===== src/rtl/jx2_mem_arb.sv =====
// Two-requester memory arbiter for the data (A) and instruction (B) caches.
// Round-robin on ties, grant held until the memory side retires, watchdog on stalled grants.
module jx2_mem_arb #(
    parameter int TMO_LIMIT = 255
) (
    input  logic         clock,
    input  logic         reset,
    input  logic [47:0]  reqAAddr,
    input  logic [47:0]  reqBAddr,
    input  logic [4:0]   reqAOpm,
    input  logic [4:0]   reqBOpm,
    input  logic [127:0] reqADataO,
    input  logic [127:0] reqBDataO,
    output logic [127:0] reqADataI,
    output logic [127:0] reqBDataI,
    output logic [1:0]   reqAOK,
    output logic [1:0]   reqBOK,
    output logic [47:0]  memAddr,
    output logic [4:0]   memOpm,
    output logic [127:0] memDataO,
    input  logic [127:0] memDataI,
    input  logic [1:0]   memOK
);
    // state    | meaning
    // IDLE     | no grant; memOpm held at 0, picks next requester
    // GRANT_A  | data cache owns the memory port
    // GRANT_B  | instruction cache owns the memory port
    // RELEASE  | memOpm at 0, waiting for memory to report READY
    typedef enum logic [1:0] {
        IDLE    = 2'd0,
        GRANT_A = 2'd1,
        GRANT_B = 2'd2,
        RELEASE = 2'd3
    } state_t;

    localparam logic [1:0] ST_READY = 2'b00;
    localparam logic [1:0] ST_OK    = 2'b01;
    localparam logic [1:0] ST_HOLD  = 2'b10;
    localparam logic [1:0] ST_FAULT = 2'b11;
    localparam logic [7:0] TMO_LAST = 8'(TMO_LIMIT - 1);

    state_t     state;
    state_t     nextState;
    logic       lastWin;    // 1 = B won the most recent grant
    logic [7:0] tmo;
    logic       seenOk;

    logic       reqAAct;
    logic       reqBAct;
    logic       inGrant;
    logic [4:0] grantOpm;
    logic       memIsOk;
    logic       tmoHit;
    logic       grantEnd;
    logic [1:0] grantStatus;

    assign reqAAct  = |reqAOpm;
    assign reqBAct  = |reqBOpm;
    assign inGrant  = (state == GRANT_A) || (state == GRANT_B);
    assign grantOpm = (state == GRANT_B) ? reqBOpm : reqAOpm;
    assign memIsOk  = (memOK == ST_OK);
    // The cycle that would bring tmo to TMO_LIMIT is the one that faults.
    assign tmoHit   = inGrant && !memIsOk && (tmo == TMO_LAST);
    assign grantEnd = (memOK == ST_FAULT) || tmoHit || ((grantOpm == 5'd0) && seenOk);
    assign grantStatus = tmoHit ? ST_FAULT :
                         (memOK == ST_READY) ? ST_HOLD : memOK;

    always_ff @(posedge clock or negedge reset) begin
        if (!reset) begin
            state <= IDLE;
        end else begin
            state <= nextState;
        end
    end

    always_comb begin
        nextState = state;
        case (state)
            IDLE: begin
                if (reqAAct && (!reqBAct || lastWin)) begin
                    nextState = GRANT_A;
                end else if (reqBAct) begin
                    nextState = GRANT_B;
                end
            end
            GRANT_A, GRANT_B: begin
                if (grantEnd) begin
                    nextState = RELEASE;
                end
            end
            RELEASE: begin
                if (memOK == ST_READY) begin
                    nextState = IDLE;
                end
            end
            default: nextState = IDLE;
        endcase
    end

    always_ff @(posedge clock or negedge reset) begin
        if (!reset) begin
            memAddr  <= 48'd0;
            memOpm   <= 5'd0;
            memDataO <= 128'd0;
            lastWin  <= 1'b1;
            tmo      <= 8'd0;
            seenOk   <= 1'b0;
        end else begin
            if (nextState == GRANT_A) begin
                memAddr  <= reqAAddr;
                memOpm   <= reqAOpm;
                memDataO <= reqADataO;
            end else if (nextState == GRANT_B) begin
                memAddr  <= reqBAddr;
                memOpm   <= reqBOpm;
                memDataO <= reqBDataO;
            end else begin
                memOpm <= 5'd0;
            end

            if (state == IDLE) begin
                tmo    <= 8'd0;
                seenOk <= 1'b0;
                if (nextState == GRANT_A) begin
                    lastWin <= 1'b0;
                end else if (nextState == GRANT_B) begin
                    lastWin <= 1'b1;
                end
            end else if (inGrant) begin
                tmo <= memIsOk ? 8'd0 : tmo + 8'd1;
                if (memIsOk) begin
                    seenOk <= 1'b1;
                end
            end
        end
    end

    always_comb begin
        reqAOK    = reqAAct ? ST_HOLD : ST_READY;
        reqBOK    = reqBAct ? ST_HOLD : ST_READY;
        reqADataI = 128'd0;
        reqBDataI = 128'd0;
        if (state == GRANT_A) begin
            reqAOK    = grantStatus;
            reqADataI = memDataI;
        end else if (state == GRANT_B) begin
            reqBOK    = grantStatus;
            reqBDataI = memDataI;
        end
        // Reset overrides the live memory status so nothing leaks through asynchronously.
        if (!reset) begin
            reqAOK    = ST_READY;
            reqBOK    = ST_READY;
            reqADataI = 128'd0;
            reqBDataI = 128'd0;
        end
    end

endmodule


===== config.mk =====
export PLATFORM = asap7
export DESIGN_NAME = jx2_mem_arb
export DESIGN_NICKNAME = d
export VERILOG_FILES = /design/src/rtl/jx2_mem_arb.sv
export SDC_FILE = /design/constraint.sdc
export NUM_CORES = 1
export LEC_CHECK = 0
export ABC_AREA = 1
export BUFFER_PORTS_ARGS = -buffer_cell BUFx3_ASAP7_75t_R
export CORE_AREA = 1 1 30.7 30.9
export CORNER = WC
export CTS_BUF_LIST = BUFx2_ASAP7_75t_R BUFx4_ASAP7_75t_R BUFx8_ASAP7_75t_R
export DETAILED_ROUTE_END_ITERATION = 7
export DIE_AREA = 0 0 31.7 31.9
export MAX_ROUTING_LAYER = M5
export PLACE_DENSITY = 0.47
export RECOVER_POWER = 50
export SYNTH_ARGS = -nofsm -noshare
export SYNTH_HDL_FRONTEND = slang
export SYNTH_SLANG_ARGS = --single-unit

===== constraint.sdc =====
# times in ps, capacitances in fF
create_clock -name clock -period 950 [get_ports clock]
set_input_delay 47.5 -clock clock [delete_from_list [all_inputs] [get_ports clock]]
set_output_delay 47.5 -clock clock [all_outputs]
set_load 1 [all_outputs]

==> metrics.sh, run 1 <==
START_UTIL_PCT=20.2
DR.PASS1.ITERS=4
CLOCK-SINKS=193
SYNTH.AREA.TOP_CELLS='DFFASRHQNx1_ASAP7_75t_R (41%), NAND2x1_ASAP7_75t_R (17%), AND2x2_ASAP7_75t_R (13%)'
WORST-SETUP-PATH-TYPE='register to register'
DRT_DRC_VIOLATIONS_LEFT=0
ROWS=110
MAXSLEWVIOLCOUNT=223
POST_SYNTH_INST_COUNT=1360
POWER.NET_SWITCHING_uW=735
SYN_AREA_UM2=178
CTS_MAX_LEVEL=4
SW_SHARE_PCT=42.0
POST-ROUTE-CELL-AREA_UM2=328
DRT.ANTENNA.VIOLATING_NETS=0
WORST_SETUP_PATH_END_KIND='register'
YOSYSUNIQUECELLTYPES=24
M3_LENGTH_MM=3.76
LAYOUT_CELL_SHARE_WITH_DRIVE_STRENGTH_BEYOND_1_PCT=62.5
INITIALDRTVIOLATIONCOUNT=259
FINALSETUPVIOLATIONS=0
TIMING.FINAL.CRIT_SHARE_PCT=84.4
STANDBY_LEAKAGE_POWER_nW=4070
VIOLATIONS='max-slew violations'
GRT_PASS1_VIAS=19000
REG2REG_FROM='state[1]'
DRV.MAX_CAP_VIOLATION_COUNT=0
PLACEDCELLCOUNT=2710
PLACE.PORT_BUFFERS=934
HOLD-PATH-CELL-COUNT=5
MAX-VDD-IR-DROP_uV=1700
LAYOUT_COMMONEST_CELL='BUFx2_ASAP7_75t_R'
MAX_FREQ_MHz=1250
POST_DRT_VIA_CELL_RATIO=5.70
HOLDCRITPATHCLASS='primary input to register'
FINAL_HOLD_VIOL_COUNT=0
CLOCK-SKEW-FINAL_PS=6.03
P_INT_mW=1.01
GP_CONGESTION=0.730
ACTUAL_TRANSITION_AT_THE_WORST_MAX_TRANSITION_PIN_PS=529
SYN_TO_FINAL_GROWTH_PCT=84.5
FLOORPLAN.DIE_AREA_MM2=0.00101
MOSTFREQUENTLAYOUTCELLS='BUFx2_ASAP7_75t_R (951), BUFx3_ASAP7_75t_R (730), NAND2x1_ASAP7_75t_R (337)'
ANTENNA-DIODE-COUNT=0
LARGEST_DRIVER_FANOUT_ON_THE_CRITICAL_PATH=51
SYNTH_WARNINGS=1
FINALNETCOUNT=3674
TIMING.FINAL.CRIT_PERIOD_PS=802
INSERTION_DELAY_PS=100
TIMING.SETUP.TNS_PS=0
FINAL_CRITICAL_PATH_SETUP_SLACK_PS=148
WIRELENGTH_MM=8.03
FLOORPLAN.IO_PINS=935
PRECTSSETUPSLACK_PS=236
DIE_H_UM=31.9
M2WIRELENGTH_MM=2.60
ROUTE.M4.WL_UM=963
PLACEDINSTANCEAREA_UM2=272
SYNTH_SEQ_AREA_SHARE_PCT=41.2
CTS.ROOT.BUFFER_CELL='BUFx8_ASAP7_75t_R'
RESIZED_GATES_AFTER_CTS=0
CLOCKPOWERSHARE_PCT=7.9
TIMING.HOLD.WORST.START='reqBDataO[53]'
YOSYSTOPAREACELLSHARE_PCT=41.2
SLEW_HEADROOM_PCT=-65.5
SYNTH.FF_LATCH_COUNT=193
CTS.CLK_SLEW.WORST_PATHS_PS=36
TRITONCTS='built'
REG2REG_TO='memDataO[40]'
WORST-ENDPOINT-ARRIVAL_PS=876
PLACED_WIRE_LENGTH_ESTIMATE_MM=6.52
MAX_CLOCK_BUF_DEPTH=2
OUTCOME='finished with violations'
WORST_R2R_PATH_DEPTH=15
SYN_AREA_PER_CELL_UM2=0.131
VIA_COUNT=19800
POST_LAYOUT_NONFILLER_INSTANCES=3469
POWER.SHARE.SEQUENTIAL_PCT=21.1
AVGROUTEDWIREPERCELL_UM=2.32
TIMING.CRITICAL_PATH.REQUIRED_PS=1024
GRT_OVF=0
SETUP_REPAIR_AFTER_GLOBAL_ROUTING_MISSED_ITS_MARGIN='false'
PLACEABLECOREAREA_UM2=880
FF2FF_SETUP_SLACK_PS=148
SYNTH_LARGEST_AREA_CELL='DFFASRHQNx1_ASAP7_75t_R'
CTS_INSERTED_BUFFERS=17
POWER_PER_CELL_AREA_mW_PER_MM2=5350
GRT_UTIL_OVERALL_PCT=12.0
FIRST_PASS_GRT_WIRE_LENGTH_MM=11.2
DIEWIDTH_UM=31.7
POWER_FRAC_COMB_PCT=71.0
LARGEST_NET_DEGREE_AT_THE_START_OF_GLOBAL_ROUTING=86
START_KIND='register'
POSTLAYOUTCOREUTIL_PCT=37.2
TIMING.HOLD.WORST_ENDPOINT='memDataO[53]'
==> per-stage QoR <==
| step | hold WS, ps | total power [mW] |
|---|---|---|
| finish | 12.0 | 1.75 |
| global route | 0.324 | 1.84 |
| CTS | -38.5 | 1.74 |
| detailed placement | 62.7 | 1.38 |
| global placement | 62.7 | 1.38 |
| floorplan | 4.66 | 1.04 |
==> final cells by class <==
type	instances	area, um^2
clock inverter	15	2.55
multi-input combinational	878	88.7
clock buffer	17	2.97
tap	276	8.05
tie	193	8.44
sequential	193	73.2
inverter	202	8.85
fill	4550	553
timing repair buffer	1695	135
==> power by group through the flow <==
stage	combinational, mW	clock (mW)	sequential (mW)
global route	1.32	0.147	0.374
detailed placement	1.00	0	0.374
global placement	1.00	0	0.374
floorplan	0.667	0	0.370
CTS	1.23	0.141	0.370
finish	1.24	0.138	0.370
==> flip-flops by register name (all words and copies together), names as in the netlist <==
register / count
lastWin: 1
memOpm: 5
memAddr: 48
seenOk: 1
state: 2
memDataO: 128
tmo: 8
==> worst max-delay path by stage <==
stage	to	from	slack (ps)
after global placement	memDataO[62]	state[0]	247
final	memDataO[40]	state[1]	148
after floorplan	memDataO[100]	state[0]	392
after CTS	memDataO[66]	state[1]	185
after detailed placement	memDataO[39]	state[0]	236
after global routing	memDataO[66]	state[1]	115
==> logic make-up (layout without fill, tap and decap cells) <==
logic type             Yosys count  count (layout)  share of synthesized area, %
AND/OR/NAND/NOR                666             666                          33.3
other                            1             193                        0.0246
flip-flops                     193             193                          41.2
AO/OA/AOI/OAI                  212             212                          16.7
buffers and inverters          288            1929                          8.81
==> critical path: stages (launching register included) <==
cell and delay (ps):
DFFASRHQNx1_ASAP7_75t_R 117, INVx1_ASAP7_75t_R 43, NAND2x1_ASAP7_75t_R 48, INVx2_ASAP7_75t_R 39
AOI21x1_ASAP7_75t_R 29, INVx1_ASAP7_75t_R 23, NAND2x1_ASAP7_75t_R 18, OAI21x1_ASAP7_75t_R 28
AOI21x1_ASAP7_75t_R 33, NOR2x2_ASAP7_75t_R 36, BUFx5_ASAP7_75t_R 71, BUFx5_ASAP7_75t_R 127
AOI22x1_ASAP7_75t_R 36, BUFx2_ASAP7_75t_R 42, NAND2x1_ASAP7_75t_R 15, BUFx2_ASAP7_75t_R 28
==> synth_stat cells <==
cell type / n
OR3x1_ASAP7_75t_R: 2
OA21x2_ASAP7_75t_R: 2
INVx2_ASAP7_75t_R: 3
DFFASRHQNx1_ASAP7_75t_R: 193
BUFx2_ASAP7_75t_R: 62
NAND2x2_ASAP7_75t_R: 3
TIEHIx1_ASAP7_75t_R: 1
AO21x1_ASAP7_75t_R: 5
BUFx3_ASAP7_75t_R: 21
BUFx6f_ASAP7_75t_R: 2
AOI21x1_ASAP7_75t_R: 16
NAND3x1_ASAP7_75t_R: 3
BUFx4f_ASAP7_75t_R: 1
NOR2x2_ASAP7_75t_R: 3
OAI22x1_ASAP7_75t_R: 16
AND2x2_ASAP7_75t_R: 262
NAND2x1_ASAP7_75t_R: 336
OAI21x1_ASAP7_75t_R: 11
INVx1_ASAP7_75t_R: 199
NOR2x1_ASAP7_75t_R: 48
AND3x1_ASAP7_75t_R: 6
AOI22x1_ASAP7_75t_R: 157
AO22x1_ASAP7_75t_R: 5
NOR3x1_ASAP7_75t_R: 3
==> metal layers <==
metal	vias up	track usage, %	part of all wire [%]
M3	1426	18.5	47
M1	7653	-	-
M5	0	4.98	8.8
M2	10200	17.3	32
M6	0	-	0
M4	522	4.64	12
M7	-	-	0
==> timing repair <==
| item | 4_1_cts | 5_1_grt |
|---|---|---|
| hold buffers | 550 | 177 |
| hold endpoints to repair | 216 | 46 |
| setup buffers | 0 | 0 |
Note: power is estimated with default switching activity, not from simulation.
==> run 2: changes to the inputs <==
Clock period 950 ps to 830 ps, I/O delays scaled along.
==> run 2 against run 1 <==
Net effect: the flow still finishes with violations (max-slew violations); clock skew increased by 1.4 ps; hold slack got worse by 4.5 ps; die area unchanged; non-clock buffer count increased by 35; global-route usage about the same; final cell count increased by 1.0%; clock power increased by 14%; register-to-register slack got worse by 95 ps; largest cell class unchanged.
==> metrics.sh, run 2 (synthesized netlist as in run 1, its figures left out) <==
INSERTION_DELAY_PS=102  # was 100 ps
DR.PASS1.ITERS=4  # unchanged
CTS.CLK_SLEW.WORST_PATHS_PS=34  # was 36 ps
CP_NUM_BUF_INV=7  # unchanged
SLEW_HEADROOM_PCT=-57.2  # was -65.5%
GRT_OVF=0  # unchanged
TIMING.CRITICAL_PATH.SLOWEST_STAGE_CELL='DFFASRHQNx1_ASAP7_75t_R'  # was BUFx5_ASAP7_75t_R
FILL_CELLS=4735  # was 4550
LARGEST_DRIVER_FANOUT_ON_THE_CRITICAL_PATH=66  # was 51
POWER_PER_CELL_AREA_mW_PER_MM2=6060  # was 5350 mW/mm^2
TIMING.FINAL.CRIT_PERIOD_PS=778  # was 802 ps
TIMING.SETUP.TNS_PS=0  # unchanged
CTS_INSERTED_BUFFERS=17  # unchanged
TIMING.CRITICAL_PATH.MAX_DELAY_FAMILY='buffers and inverters'  # unchanged
FLOORPLAN.IO_PINS=935  # unchanged
M3_LENGTH_MM=3.82  # was 3.76 mm
P_INT_mW=1.16  # was 1.01 mW
CTS.ROOT.BUFFER_CELL='BUFx8_ASAP7_75t_R'  # unchanged
MOSTFREQUENTLAYOUTCELLS='BUFx2_ASAP7_75t_R (991), BUFx3_ASAP7_75t_R (732), NAND2x1_ASAP7_75t_R (337)'  # was BUFx2_ASAP7_75t_R (951), BUFx3_ASAP7_75t_R (730), NAND2x1_ASAP7_75t_R (337)
CLOCK-SKEW-FINAL_PS=7.42  # was 6.03 ps
TIMING.FINAL.CRIT_SHARE_PCT=93.7  # was 84.4%
TRITONCTS='built'  # unchanged
DRT.ANTENNA.VIOLATING_NETS=0  # unchanged
PLACED_WIRE_LENGTH_ESTIMATE_MM=6.48  # was 6.52 mm
TOP_REGISTER='memDataO'  # unchanged
SW_SHARE_PCT=42.0  # about the same
PLACEABLECOREAREA_UM2=880  # unchanged
ANTENNA-DIODE-COUNT=0  # unchanged
TIMING.CRITICAL_PATH.REQUIRED_PS=903  # was 1024 ps
DIEWIDTH_UM=31.7  # unchanged
START_UTIL_PCT=20.2  # unchanged
VIA_COUNT=19800  # about the same
CTS_MAX_LEVEL=4  # unchanged
GRT_PASS1_VIAS=18800  # was 19000
MAX_FREQ_MHz=1290  # was 1250 MHz
LAYOUT_CELL_SHARE_WITH_DRIVE_STRENGTH_BEYOND_1_PCT=62.9  # was 62.5%
ACTUAL_TRANSITION_AT_THE_WORST_MAX_TRANSITION_PIN_PS=503  # was 529 ps
ROWS=110  # unchanged
POSTLAYOUTCOREUTIL_PCT=37.5  # was 37.2%
STANDBY_LEAKAGE_POWER_nW=4090  # was 4070 nW
CP_MAX_STAGE_DELAY_PS=114  # was 127 ps
GRT_UTIL_OVERALL_PCT=12.0  # about the same
MAXSLEWVIOLCOUNT=209  # was 223
FINALNETCOUNT=3709  # was 3674
LARGEST_NET_DEGREE_AT_THE_START_OF_GLOBAL_ROUTING=85  # was 86
SYN_TO_FINAL_GROWTH_PCT=85.8  # was 84.5%
VIOLATIONS='max-slew violations'  # unchanged
LARGEST_REGISTER_FF_COUNT=128  # unchanged
LARGESTREGISTERS='memDataO: 128 flops, memAddr: 48 flops, tmo: 8 flops'  # unchanged
MAX_CLOCK_BUF_DEPTH=2  # unchanged
POWER.NET_SWITCHING_uW=840  # was 735 uW
DIE_H_UM=31.9  # unchanged
FINAL_HOLD_VIOL_COUNT=0  # unchanged
WIRELENGTH_MM=8.06  # was 8.03 mm
SETUP_REPAIR_AFTER_GLOBAL_ROUTING_MISSED_ITS_MARGIN='false'  # unchanged
PLACE.PORT_BUFFERS=934  # unchanged
POWER_FRAC_COMB_PCT=71.0  # about the same
M2WIRELENGTH_MM=2.65  # was 2.60 mm
MAX-VDD-IR-DROP_uV=2260  # was 1700 uV
ROUTE.M4.WL_UM=969  # was 963 um
POST-ROUTE-CELL-AREA_UM2=330  # was 328 um^2
DRT_DRC_VIOLATIONS_LEFT=0  # unchanged
POST_DRT_VIA_CELL_RATIO=5.66  # was 5.70
FINALSETUPVIOLATIONS=0  # unchanged
CP_CELL_SEQUENCE='INVx1, NAND2x1, INVx2, AOI21x1, INVx1, NAND2x1, OAI21x1, AOI21x1, NOR2x2, BUFx2, BUFx6f, AOI22x1, BUFx2, NAND2x1, BUFx2'  # was INVx1, NAND2x1, INVx2, AOI21x1, INVx1, NAND2x1, OAI21x1, AOI21x1, NOR2x2, BUFx5, BUFx5, AOI22x1, BUFx2, NAND2x1, BUFx2
POST-CTS-SETUP-BUFFERS=0  # unchanged
WORST_SETUP_PATH_END_KIND='register'  # unchanged
HOLDCRITPATHCLASS='primary input to register'  # unchanged
WORST-SETUP-PATH-TYPE='register to register'  # unchanged
WORST-ENDPOINT-ARRIVAL_PS=850  # was 876 ps
LAYOUT_COMMONEST_CELL='BUFx2_ASAP7_75t_R'  # unchanged
DRV.MAX_CAP_VIOLATION_COUNT=0  # unchanged
MULTI_INPUT_COMB_AREA_UM2=88.7  # unchanged
FF_LATCH_AREA_UM2=73.2  # unchanged
OUTCOME='finished with violations'  # unchanged
START_KIND='register'  # unchanged
CLOCK-SINKS=193  # unchanged
POWER.SHARE.SEQUENTIAL_PCT=21.1  # about the same
FIRST_PASS_GRT_WIRE_LENGTH_MM=11.3  # was 11.2 mm
CLOCKPOWERSHARE_PCT=7.9  # about the same
PLACEDINSTANCEAREA_UM2=272  # about the same
GP_CONGESTION=0.720  # was 0.730
INITIALDRTVIOLATIONCOUNT=236  # was 259
FLOORPLAN.DIE_AREA_MM2=0.00101  # unchanged
AVGROUTEDWIREPERCELL_UM=2.30  # was 2.32 um
run 2: power by group through the flow:
| stage | sequential, mW | clock, mW | combinational (mW) |
|---|---|---|---|
| floorplan | 0.424 | 0 | 0.764 |
| finish | 0.423 | 0.158 | 1.42 |
| global placement | 0.428 | 0 | 1.14 |
| CTS | 0.423 | 0.161 | 1.39 |
| global route | 0.428 | 0.168 | 1.50 |
| detailed placement | 0.428 | 0 | 1.14 |
run 2: final cells by class:
type,instances,area share [%]
Clock buffer,19,0.976
Clock inverter,13,0.694
Inverter,202,2.68
Multi-Input combinational cell,878,26.9
Sequential cell,193,22.2
Tap cell,276,2.44
Tie cell,193,2.56
Timing Repair Buffer,1730,41.6
run 2: per-stage QoR:
| stage | setup WS [ps] | power (mW) | hold WS, ps | instances |
|---|---|---|---|---|
| after global placement | 147 | 1.56 | 52.9 | 2707 |
| final | 52.5 | 2.00 | 7.46 | 3504 |
| after CTS | 89.9 | 1.98 | -45.0 | 3289 |
| after floorplan | 272 | 1.19 | -1.34 | 1552 |
| after global routing | 27.5 | 2.10 | 0.0217 | 3504 |
| after detailed placement | 138 | 1.57 | 53.9 | 2707 |
run 2: timing repair:
item,CTS,global route
hold endpoints to repair,214,83
hold buffers,550,215
resized for setup,0,0
run 2: worst register-to-register path, stage by stage (launching register included):
cell                     delay [ps]
DFFASRHQNx1_ASAP7_75t_R         114
INVx1_ASAP7_75t_R                43
NAND2x1_ASAP7_75t_R              48
INVx2_ASAP7_75t_R                39
AOI21x1_ASAP7_75t_R              29
INVx1_ASAP7_75t_R                22
NAND2x1_ASAP7_75t_R              18
OAI21x1_ASAP7_75t_R              27
AOI21x1_ASAP7_75t_R              33
NOR2x2_ASAP7_75t_R               27
BUFx2_ASAP7_75t_R                65
BUFx6f_ASAP7_75t_R              100
AOI22x1_ASAP7_75t_R              99
BUFx2_ASAP7_75t_R                43
NAND2x1_ASAP7_75t_R              15
BUFx2_ASAP7_75t_R                29
run 2: path summary, 6_finish.rpt:
path / start / endpoint / slack [ps] / depth (start not counted)
max: state[1] / memDataO[51] / 52 / 15
min: reqBDataO[78] / memDataO[78] / 7 / 5
max in group asynchronous: reset / memDataO[49] / 429 / 4
min reg2reg: tmo[7] / tmo[7] / 97 / 1
max reg2reg: state[1] / memDataO[51] / 52 / 15
min in group asynchronous: reset / memAddr[26] / 52 / 3
run 2: per-layer routing:
metal	track usage, %	vias up	share of wire, %
M5	4.22	0	7.7
M1	-	7723	-
M3	18.8	1365	47
M4	4.78	519	12
M2	17.6	10200	33
M7	-	-	0
M6	-	0	0
==> run 3: changes to the inputs <==
Settings changed: CORE_AREA 1 1 30.7 30.9 to 1 1 31.2 31.4, DIE_AREA 0 0 31.7 31.9 to 0 0 32.2 32.4, PLACE_DENSITY 0.47 to 0.56.
==> run 3 against run 2 <==
Net effect: the flow still finishes with violations (max-slew violations); via count increased by 1.7%; critical path depth is 1 lower; sequential power hardly changed; design area grew 1.3%; hold slack worse by 0.47 ps; count of clock-buffer cells in the layout decreased by 1; combinational power is essentially flat; clock power hardly changed; critical path type unchanged.
==> metrics.sh, run 3 (synthesized netlist as in run 1, its figures left out) <==
DIE_H_UM=32.4  # was 31.9 um
CTS.CLK_SLEW.WORST_PATHS_PS=34  # about the same
FF2FF_SETUP_SLACK_PS=82  # was 52 ps
PLACE.PORT_BUFFERS=934  # unchanged
PLACEDINSTANCEAREA_UM2=272  # about the same
WORST-SETUP-PATH-TYPE='register to register'  # unchanged
TOP_REGISTER='memDataO'  # unchanged
STANDBY_LEAKAGE_POWER_nW=4150  # was 4090 nW
FLOORPLAN.DIE_AREA_MM2=0.00104  # was 0.00101 mm^2
PLACEABLECOREAREA_UM2=911  # was 880 um^2
DRV.MAX_CAP_VIOLATION_COUNT=0  # unchanged
MAX-VDD-IR-DROP_uV=2480  # was 2260 uV
POST_DRT_VIA_CELL_RATIO=5.65  # was 5.66
TIMING.FINAL.CRIT_PERIOD_PS=748  # was 778 ps
GP_CONGESTION=0.648  # was 0.720
CTS_MAX_LEVEL=4  # unchanged
INITIALDRTVIOLATIONCOUNT=239  # was 236
GRT_UTIL_OVERALL_PCT=11.1  # was 12.0%
MAX_FREQ_MHz=1340  # was 1290 MHz
MOSTFREQUENTLAYOUTCELLS='BUFx2_ASAP7_75t_R (1054), BUFx3_ASAP7_75t_R (725), NAND2x1_ASAP7_75t_R (337)'  # was BUFx2_ASAP7_75t_R (991), BUFx3_ASAP7_75t_R (732), NAND2x1_ASAP7_75t_R (337)
PLACED_WIRE_LENGTH_ESTIMATE_MM=6.12  # was 6.48 mm
POST-CTS-SETUP-BUFFERS=0  # unchanged
SLEW_HEADROOM_PCT=-38.0  # was -57.2%
INSERTION_DELAY_PS=102  # about the same
TIMING.SETUP.TNS_PS=0  # unchanged
MAX_CLOCK_BUF_DEPTH=2  # unchanged
TIMING.FINAL.CRIT_SHARE_PCT=90.2  # was 93.7%
CTS.ROOT.BUFFER_CELL='BUFx8_ASAP7_75t_R'  # unchanged
FIRST_PASS_GRT_WIRE_LENGTH_MM=10.8  # was 11.3 mm
FINAL_HOLD_VIOL_COUNT=0  # unchanged
LARGEST_NET_DEGREE_AT_THE_START_OF_GLOBAL_ROUTING=72  # was 85
TIMING.HOLD.WORST_ENDPOINT='memAddr[39]'  # was memDataO[78]
DRT.ANTENNA.VIOLATING_NETS=0  # unchanged
FIN_HOLD_WS_PS=6.99  # was 7.46 ps
AVGROUTEDWIREPERCELL_UM=2.21  # was 2.30 um
FIN_TOTAL_PWR_mW=2.00  # about the same
FINALNETCOUNT=3767  # was 3709
FINALSETUPVIOLATIONS=0  # unchanged
TIMING.CRITICAL_PATH.REQUIRED_PS=902  # was 903 ps
FILL_CELLS=4535  # was 4735
LARGEST_REGISTER_FF_COUNT=128  # unchanged
POWER_PER_CELL_AREA_mW_PER_MM2=5990  # was 6060 mW/mm^2
ROWS=112  # was 110
OUTCOME='finished with violations'  # unchanged
HOLDCRITPATHCLASS='primary input to register'  # unchanged
MAXSLEWVIOLCOUNT=163  # was 209
ACTUAL_TRANSITION_AT_THE_WORST_MAX_TRANSITION_PIN_PS=442  # was 503 ps
SETUP_REPAIR_AFTER_GLOBAL_ROUTING_MISSED_ITS_MARGIN='false'  # unchanged
HOLD-PATH-CELL-COUNT=5  # unchanged
DIEWIDTH_UM=32.2  # was 31.7 um
WORST-ENDPOINT-ARRIVAL_PS=820  # was 850 ps
START_KIND='register'  # unchanged
LAYOUT_CELL_SHARE_WITH_DRIVE_STRENGTH_BEYOND_1_PCT=63.6  # was 62.9%
ANTENNA-DIODE-COUNT=0  # unchanged
FLOORPLAN.IO_PINS=935  # unchanged
CLOCK-SKEW-FINAL_PS=7.63  # was 7.42 ps
CTS_INSERTED_BUFFERS=17  # unchanged
START_UTIL_PCT=19.5  # was 20.2%
GRT_OVF=0  # unchanged
WORST_SETUP_PATH_END_KIND='register'  # unchanged
POST-ROUTE-CELL-AREA_UM2=334  # was 330 um^2
DRT_DRC_VIOLATIONS_LEFT=0  # unchanged
WIRELENGTH_MM=7.87  # was 8.06 mm
DR.PASS1.ITERS=4  # unchanged
LARGESTREGISTERS='memDataO: 128 flops, memAddr: 48 flops, tmo: 8 flops'  # unchanged
SYN_TO_FINAL_GROWTH_PCT=88.2  # was 85.8%
CLOCK-SINKS=193  # unchanged
VIOLATIONS='max-slew violations'  # unchanged
REG2REG_TO='memDataO[109]'  # was memDataO[51]
CRITPATHLAUNCH='state[1]'  # unchanged
LAYOUT_COMMONEST_CELL='BUFx2_ASAP7_75t_R'  # unchanged
REG2REG_FROM='state[1]'  # unchanged
GRT_PASS1_VIAS=18200  # was 18800
VIA_COUNT=20200  # was 19800
WORST_R2R_PATH_DEPTH=14  # was 15
TIMING.HOLD.WORST.START='reqBAddr[39]'  # was reqBDataO[78]
TRITONCTS='built'  # unchanged
POSTLAYOUTCOREUTIL_PCT=36.7  # was 37.5%
LARGEST_DRIVER_FANOUT_ON_THE_CRITICAL_PATH=46  # was 66
[run 3: where the power goes]
group / internal, mW / leakage (nW) / switching [mW]
Sequential: 0.388 / 460 / 0.0352
Clock: 0.0677 / 89.5 / 0.0932
Combinational: 0.699 / 3600 / 0.714
[run 3: metrics by stage]
step | instances | setup WS, ps
after floorplan | 1552 | 272
after global placement | 2716 | 157
after detailed placement | 2716 | 149
after CTS | 3298 | 112
after global routing | 3567 | 50.4
final | 3567 | 81.6
[run 3: repair_timing]
action	in CTS	in global routing
hold buffers	550	269
endpoints found under the hold margin	215	133
gates resized for setup	0	0
[run 3: worst max-delay path by stage]
stage	slack, ps	endpoint
5_1_grt	50	memDataO[109]
3_3_place_gp	157	memDataO[96]
6_report	82	memDataO[109]
4_1_cts	112	memDataO[41]
3_5_place_dp	149	memDataO[111]
2_1_floorplan	272	memDataO[100]
[run 3: per-layer routing]
layer  vias to the layer above  part of all wire (%)  global-route usage (%)  routed length (um)
M1                        7839                     -                       -                   -
M2                       10300                    32                    16.5                2550
M3                        1479                    46                    16.4                3600
M4                         556                    13                    4.67                1020
M5                           0                   8.9                    4.73                 703
M6                           0                     0                       -                   0
M7                           -                     0                       -                   0
[run 3: cell type report]
class,instances,area [um^2],share of cell area [%]
clock buffer,18,3.15,0.943
clock inverter,14,2.26,0.676
inverter,202,8.86,2.65
multi-input combinational,878,88.7,26.5
sequential,193,73.2,21.9
tap,281,8.19,2.45
tie,193,8.44,2.53
timing repair buffer,1788,141,42.3
[run 3: critical path, cell delays in order, from the launching register on]
cell,delay (ps)
DFFASRHQNx1_ASAP7_75t_R,113
INVx2_ASAP7_75t_R,29
NAND2x1_ASAP7_75t_R,54
INVx2_ASAP7_75t_R,40
AOI21x1_ASAP7_75t_R,35
NOR3x1_ASAP7_75t_R,31
OAI21x1_ASAP7_75t_R,34
NAND2x2_ASAP7_75t_R,26
NOR2x2_ASAP7_75t_R,29
BUFx6f_ASAP7_75t_R,68
BUFx6f_ASAP7_75t_R,76
AOI22x1_ASAP7_75t_R,39
BUFx2_ASAP7_75t_R,42
NAND2x1_ASAP7_75t_R,15
BUFx2_ASAP7_75t_R,30
